`config.mk`:
```
export PLATFORM = asap7
export DESIGN_NAME = ascii_num_parser
export DESIGN_NICKNAME = d
export VERILOG_FILES = /design/src/rtl/ascii_pkg.sv /design/src/rtl/ascii_digit_decode.sv /design/src/rtl/ascii_num_parser.sv
export SDC_FILE = /design/constraint.sdc
export NUM_CORES = 1
export LEC_CHECK = 0
export BUFFER_PORTS_ARGS = -buffer_cell BUFx2_ASAP7_75t_R
export CORE_MARGIN = 2.5
export CORE_UTILIZATION = 55
export CORNER = BC
export CTS_BUF_LIST = BUFx8_ASAP7_75t_R
export DETAILED_ROUTE_END_ITERATION = 10
export PLACE_DENSITY = 0.76
export RECOVER_POWER = 25
export SETUP_SLACK_MARGIN = 30.0
export SLEW_MARGIN = 20
export SYNTH_ARGS = -nofsm -noshare
export SYNTH_HDL_FRONTEND = slang
export SYNTH_SLANG_ARGS = --single-unit
```
`constraint.sdc`:
```
# times in ps, capacitances in fF
create_clock -name clk -period 1410 [get_ports clk]
set_input_delay 141 -clock clk [delete_from_list [all_inputs] [get_ports clk]]
set_output_delay 141 -clock clk [all_outputs]
set_load 0.5 [all_outputs]
```
`src/rtl/ascii_pkg.sv`:
```
// Shared definitions for the ASCII decimal token parser: state encoding,
// output width and the character codes the parser recognises.
package ascii_pkg;

  localparam int unsigned BIN_W = 20;

  localparam logic [7:0] ASCII_0     = 8'h30;
  localparam logic [7:0] ASCII_9     = 8'h39;
  localparam logic [7:0] ASCII_CR    = 8'h0D;
  localparam logic [7:0] ASCII_LF    = 8'h0A;
  localparam logic [7:0] ASCII_SP    = 8'h20;
  localparam logic [7:0] ASCII_MINUS = 8'h2D;

  typedef enum logic [1:0] {
    IDLE  = 2'd0,
    ACCUM = 2'd1,
    DONE  = 2'd2,
    DRAIN = 2'd3
  } state_t;

  // Carriage return, line feed and space all end a token.
  function automatic logic is_terminator(input logic [7:0] c);
    return (c == ASCII_CR) || (c == ASCII_LF) || (c == ASCII_SP);
  endfunction

endpackage

```
`src/rtl/ascii_digit_decode.sv`:
```
// Combinational ASCII decimal digit decoder: flags '0'..'9' and yields the
// digit value (0 for any non-digit byte).
module ascii_digit_decode
  import ascii_pkg::*;
(
  input  logic [7:0] ascii_in,
  output logic [3:0] digit,
  output logic       is_digit
);

  // Range check on the full byte, value taken from the low nibble.
  always_comb begin
    is_digit = (ascii_in >= ASCII_0) && (ascii_in <= ASCII_9);
    digit    = is_digit ? ascii_in[3:0] : 4'd0;
  end

endmodule

```
`src/rtl/ascii_num_parser.sv`:
```
// ASCII decimal token parser: accumulates up to MAX_DIGITS digits and emits
// the binary value on a terminator (CR, LF or space).
// Optional feature: define ASCII_PARSER_SIGN_EN to accept a leading '-' and
// add the neg output.
module ascii_num_parser
  import ascii_pkg::*;
#(
  parameter int MAX_DIGITS = 6
) (
  input  logic             clk,
  input  logic             rst_n,
  input  logic [7:0]       ascii_in,
  input  logic             ascii_valid,
  output logic             ascii_ready,
  output logic [BIN_W-1:0] bin_out,
  output logic             done,
  output logic             error,
`ifdef ASCII_PARSER_SIGN_EN
  output logic             neg,
`endif
  output logic             busy
);

  localparam logic [2:0] MAX_CNT = 3'(MAX_DIGITS);

  state_t           state, state_nx;
  logic [BIN_W-1:0] acc, acc_nx, bin_nx, acc_x10;
  logic [2:0]       count, count_nx;
  logic             done_nx, error_nx;
  logic             ready_en;
  logic             accept, is_term, is_digit;
  logic [3:0]       digit;
`ifdef ASCII_PARSER_SIGN_EN
  logic             sign, sign_nx, neg_nx;
`endif

  ascii_digit_decode u_decode (
    .ascii_in (ascii_in),
    .digit    (digit),
    .is_digit (is_digit)
  );

  // Handshake and multiply-by-ten via shifts; the 24-bit sum is truncated to
  // 20 bits, which is lossless for values up to 999999.
  always_comb begin
    ascii_ready = ready_en && (state != DONE);
    accept      = ascii_valid && ascii_ready;
    is_term     = is_terminator(ascii_in);
    busy        = (state == ACCUM) || (state == DRAIN);
    acc_x10     = BIN_W'(({4'd0, acc} << 3) + ({4'd0, acc} << 1));
  end

  // Next-state and next-output logic.
  always_comb begin
    state_nx = state;
    acc_nx   = acc;
    count_nx = count;
    bin_nx   = bin_out;
    done_nx  = 1'b0;
    error_nx = 1'b0;
`ifdef ASCII_PARSER_SIGN_EN
    sign_nx  = sign;
    neg_nx   = neg;
`endif
    case (state)
      IDLE: begin
        if (accept) begin
          if (is_digit) begin
            state_nx = ACCUM;
            acc_nx   = {16'd0, digit};
            count_nx = 3'd1;
`ifdef ASCII_PARSER_SIGN_EN
            sign_nx  = 1'b0;
`endif
          end else if (is_term) begin
            state_nx = IDLE;
`ifdef ASCII_PARSER_SIGN_EN
          end else if (ascii_in == ASCII_MINUS) begin
            state_nx = ACCUM;
            acc_nx   = '0;
            count_nx = '0;
            sign_nx  = 1'b1;
`endif
          end else begin
            state_nx = DRAIN;
            error_nx = 1'b1;
            bin_nx   = '0;
`ifdef ASCII_PARSER_SIGN_EN
            neg_nx   = 1'b0;
`endif
          end
        end
      end
      ACCUM: begin
        if (accept) begin
          if (is_digit && (count < MAX_CNT)) begin
            acc_nx   = acc_x10 + {16'd0, digit};
            count_nx = count + 3'd1;
          end else if (is_term && (count != '0)) begin
            state_nx = DONE;
            done_nx  = 1'b1;
            bin_nx   = acc;
`ifdef ASCII_PARSER_SIGN_EN
            neg_nx   = sign;
`endif
          end else begin
            // Overlong token, bad character, or a bare '-' terminated.
            state_nx = (is_term) ? IDLE : DRAIN;
            error_nx = 1'b1;
            bin_nx   = '0;
            acc_nx   = '0;
            count_nx = '0;
`ifdef ASCII_PARSER_SIGN_EN
            neg_nx   = 1'b0;
`endif
          end
        end
      end
      DONE: begin
        state_nx = IDLE;
        acc_nx   = '0;
        count_nx = '0;
`ifdef ASCII_PARSER_SIGN_EN
        sign_nx  = 1'b0;
`endif
      end
      DRAIN: begin
        if (accept && is_term) state_nx = IDLE;
      end
      default: state_nx = IDLE;
    endcase
  end

  // State and output registers.
  always_ff @(posedge clk or negedge rst_n) begin
    if (!rst_n) begin
      state    <= IDLE;
      acc      <= '0;
      count    <= '0;
      bin_out  <= '0;
      done     <= 1'b0;
      error    <= 1'b0;
      ready_en <= 1'b0;
`ifdef ASCII_PARSER_SIGN_EN
      sign     <= 1'b0;
      neg      <= 1'b0;
`endif
    end else begin
      state    <= state_nx;
      acc      <= acc_nx;
      count    <= count_nx;
      bin_out  <= bin_nx;
      done     <= done_nx;
      error    <= error_nx;
      ready_en <= 1'b1;
`ifdef ASCII_PARSER_SIGN_EN
      sign     <= sign_nx;
      neg      <= neg_nx;
`endif
    end
  end

endmodule
```
==> results.cfg <==
[pwr]
ir_drop_mv = 1.11
cellLeakagePower_nw = 37.2
power_density_mw_per_mm2 = 1920
p_total_w = 0.000125

[global_route]
track_usage_pct = 6.02
grt_first_pass_wirelength_mm = 1.95
grt_max_degree = 49
grt-ovfl-total = 0
grt_pass1_vias = 3977

[cts]
postCtsSetupBuffers = 0
cts_resized = 0
cts_tree = built
cts_hold_buffers = 0
cts_htree_levels = 2
ctsLongestPathBuffers = 2
cts_root_buffer = BUFx8
numCtsBuffers = 5
path_clk_slew_ps = 14
clock_latency_ps = 38
numClockSinks = 48

[sta]
relSlewSlack_pct = 47.2
skew_ps = 1.94
tightest_slew_ps = 169
drv_slew = 0
worst_slack_ps = 818
hold_viol = 0
finalSetupViolCount = 0
setup_tns_ps = 0
fmax_mhz = 1690
rsz0062_at_grt = false
fin_crit_sh_pct = 42.0
fin_crit_ps = 592

[final_layout]
final_nets = 539
fillerInstances = 601
drive_gt1_share_pct = 29.7
regArea_um2 = 18.2
antennaDiodeCount = 0
area_growth_pct = 9.11
multi_input_comb_area_um2 = 36.3

[floorplan]
die_h_um = 15.4
die_area_um2 = 237
rows = 37
initial_core_util_pct = 57.5
die_w_um = 15.4
pin_count = 35
coreArea_um2 = 104

[setup_path]
worstReg2RegEnd = acc[16]
startpoint = ascii_in[2]
critical_path_class = primary input to flop
r2r_start = acc[2]
cp-start-kind = primary input
critical_path_arrival_ps = 616
worst-path-max-fanout = 12
ff2ff_setup_slack_ps = 967
worstRegToRegCells = 14
cp-end-kind = flop
worstPathRequired_ps = 1433

[hold_path]
min_to = bin_out[15]
hold_start = bin_out[15]
min_path_type = flop to flop
hold_depth = 1

[place]
dpl.hpwl_um = 880
gp_congestion = 0.530
port_buffers = 34
pre_cts_ws_ps = 783

[routing]
drtPass1Iterations = 3
ant_nets = 0
via_per_inst = 7.18
drc = 0
drtIter0Drc = 66
vias = 4306
avgRoutedWirePerCell_um = 2.01
wl_mm = 1.21

[logic_synthesis]
netlist-cell-type-count = 34
ys_seq_elements = 48
synth.area.top_cells = DFFASRHQNx1 (31%), XNOR2x2 (9.7%), OR3x1 (5.7%)
yosysMostFrequentCell = INVx1
synth.avg_cell_area_um2 = 0.127
async_flop_share_pct = 100
synth_top_cell_by_area = DFFASRHQNx1
synth_top_area_share_pct = 30.6
synth_warnings = 1
synth_commonest_cells = INVx1 (59), DFFASRHQNx1 (48), OR3x1 (39)
ys_seq_area_share_pct = 30.6
syn_inst = 469
syn_area_um2 = 59.6
ys.flop_type = DFFASRHQNx1

[run]
drv_cap = 0

[run_status]
status = completed
[cell usage in the layout (no fill, tap or decap), drive strengths merged]
master,count
XNOR2,41
AO22,3
OA211,3
OAI22,3
OR3,39
AND4,7
AO21,34
FA,2
AOI22,2
OR4,4
NAND2,19
AND3,17
OR2,17
AO32,16
NOR2,23
NAND3,1
TIEHI,49
XOR2,8
AO221,3
DFFASRHQN,48
BUF,40
OAI21,24
MAJ,11
OA21,14
AND2,23
OR5,3
AO31,2
INV,60
AOI21,8
AOI211,2
[critical path: stages]
cell and delay [ps]:
BUFx2 19, AND2x2 18, OR5x1 44, AOI21x1 40
AND2x2 27, FAx1 67, INVx1 17, FAx1 39
OR2x2 26, AO21x1 18, AO32x1 22, AND2x2 18
AO32x1 20, AND4x1 23, OA211x2 23, OA21x2 18
XNOR2x1 15, AO32x1 18
[metal layers]
| layer | routed length [µm] | part of all wire (%) | track usage [%] | vias up |
|---|---|---|---|---|
| M1 | - | - | - | 1634 |
| M2 | 439 | 36 | 12.7 | 2401 |
| M3 | 648 | 54 | 13.4 | 247 |
| M4 | 104 | 8.6 | 1.71 | 24 |
| M5 | 16 | 1.3 | 1.02 | 0 |
| M6 | 0 | 0 | 0 | 0 |
| M7 | 0 | 0 | 0 | - |
[report_power, final]
part           internal (W)  switching, W  leakage (nW)
clock             0.0000199     0.0000180         0.995
combinational     0.0000157     0.0000282          31.3
sequential        0.0000359    0.00000687          4.89
[sequential cells by signal (all words and copies together) (netlist names)]
signal    flops
error         1
state         2
bin_out      20
count         3
ready_en      1
done          1
acc          20
[logic make-up after synthesis]
family / after synthesis / share of synthesized area, %
adders and majority gates: 13 / 3.11
and+or+nand+nor: 153 / 23.1
xor gates and xnor gates: 49 / 13.3
DFF: 48 / 30.6
other: 1 / 0.0734
AOI/OAI and AO/OA: 114 / 21.4
buffers and inverters: 91 / 8.47
[how the worst max path moves through the flow]
stage | endpoint | cells past startpoint
floorplan | acc[16] | 19
global placement | acc[18] | 18
detailed placement | acc[18] | 18
CTS | acc[18] | 18
global route | acc[18] | 18
finish | acc[16] | 18
[cell type report]
type	instances	share of cell area [%]
timing repair buffer	34	3.81
tap	74	3.32
multi-input combinational	329	55.8
tie	49	3.30
clock inverter	1	0.157
inverter	59	3.97
clock buffer	6	1.62
sequential	48	28.0
[per-stage QoR]
stage | util [%] | hold WS [ps] | instances | instance area [µm²]
final | 62.7 | 37.9 | 600 | 65.0
after global routing | 62.7 | 39.0 | 600 | 65.0
after CTS | 62.7 | 38.3 | 600 | 65.0
after detailed placement | 61.6 | 38.1 | 593 | 63.8
after global placement | 61.6 | 37.8 | 593 | 63.8
after floorplan | - | 36.9 | 517 | 61.7
(Power assumes the default switching activity.)
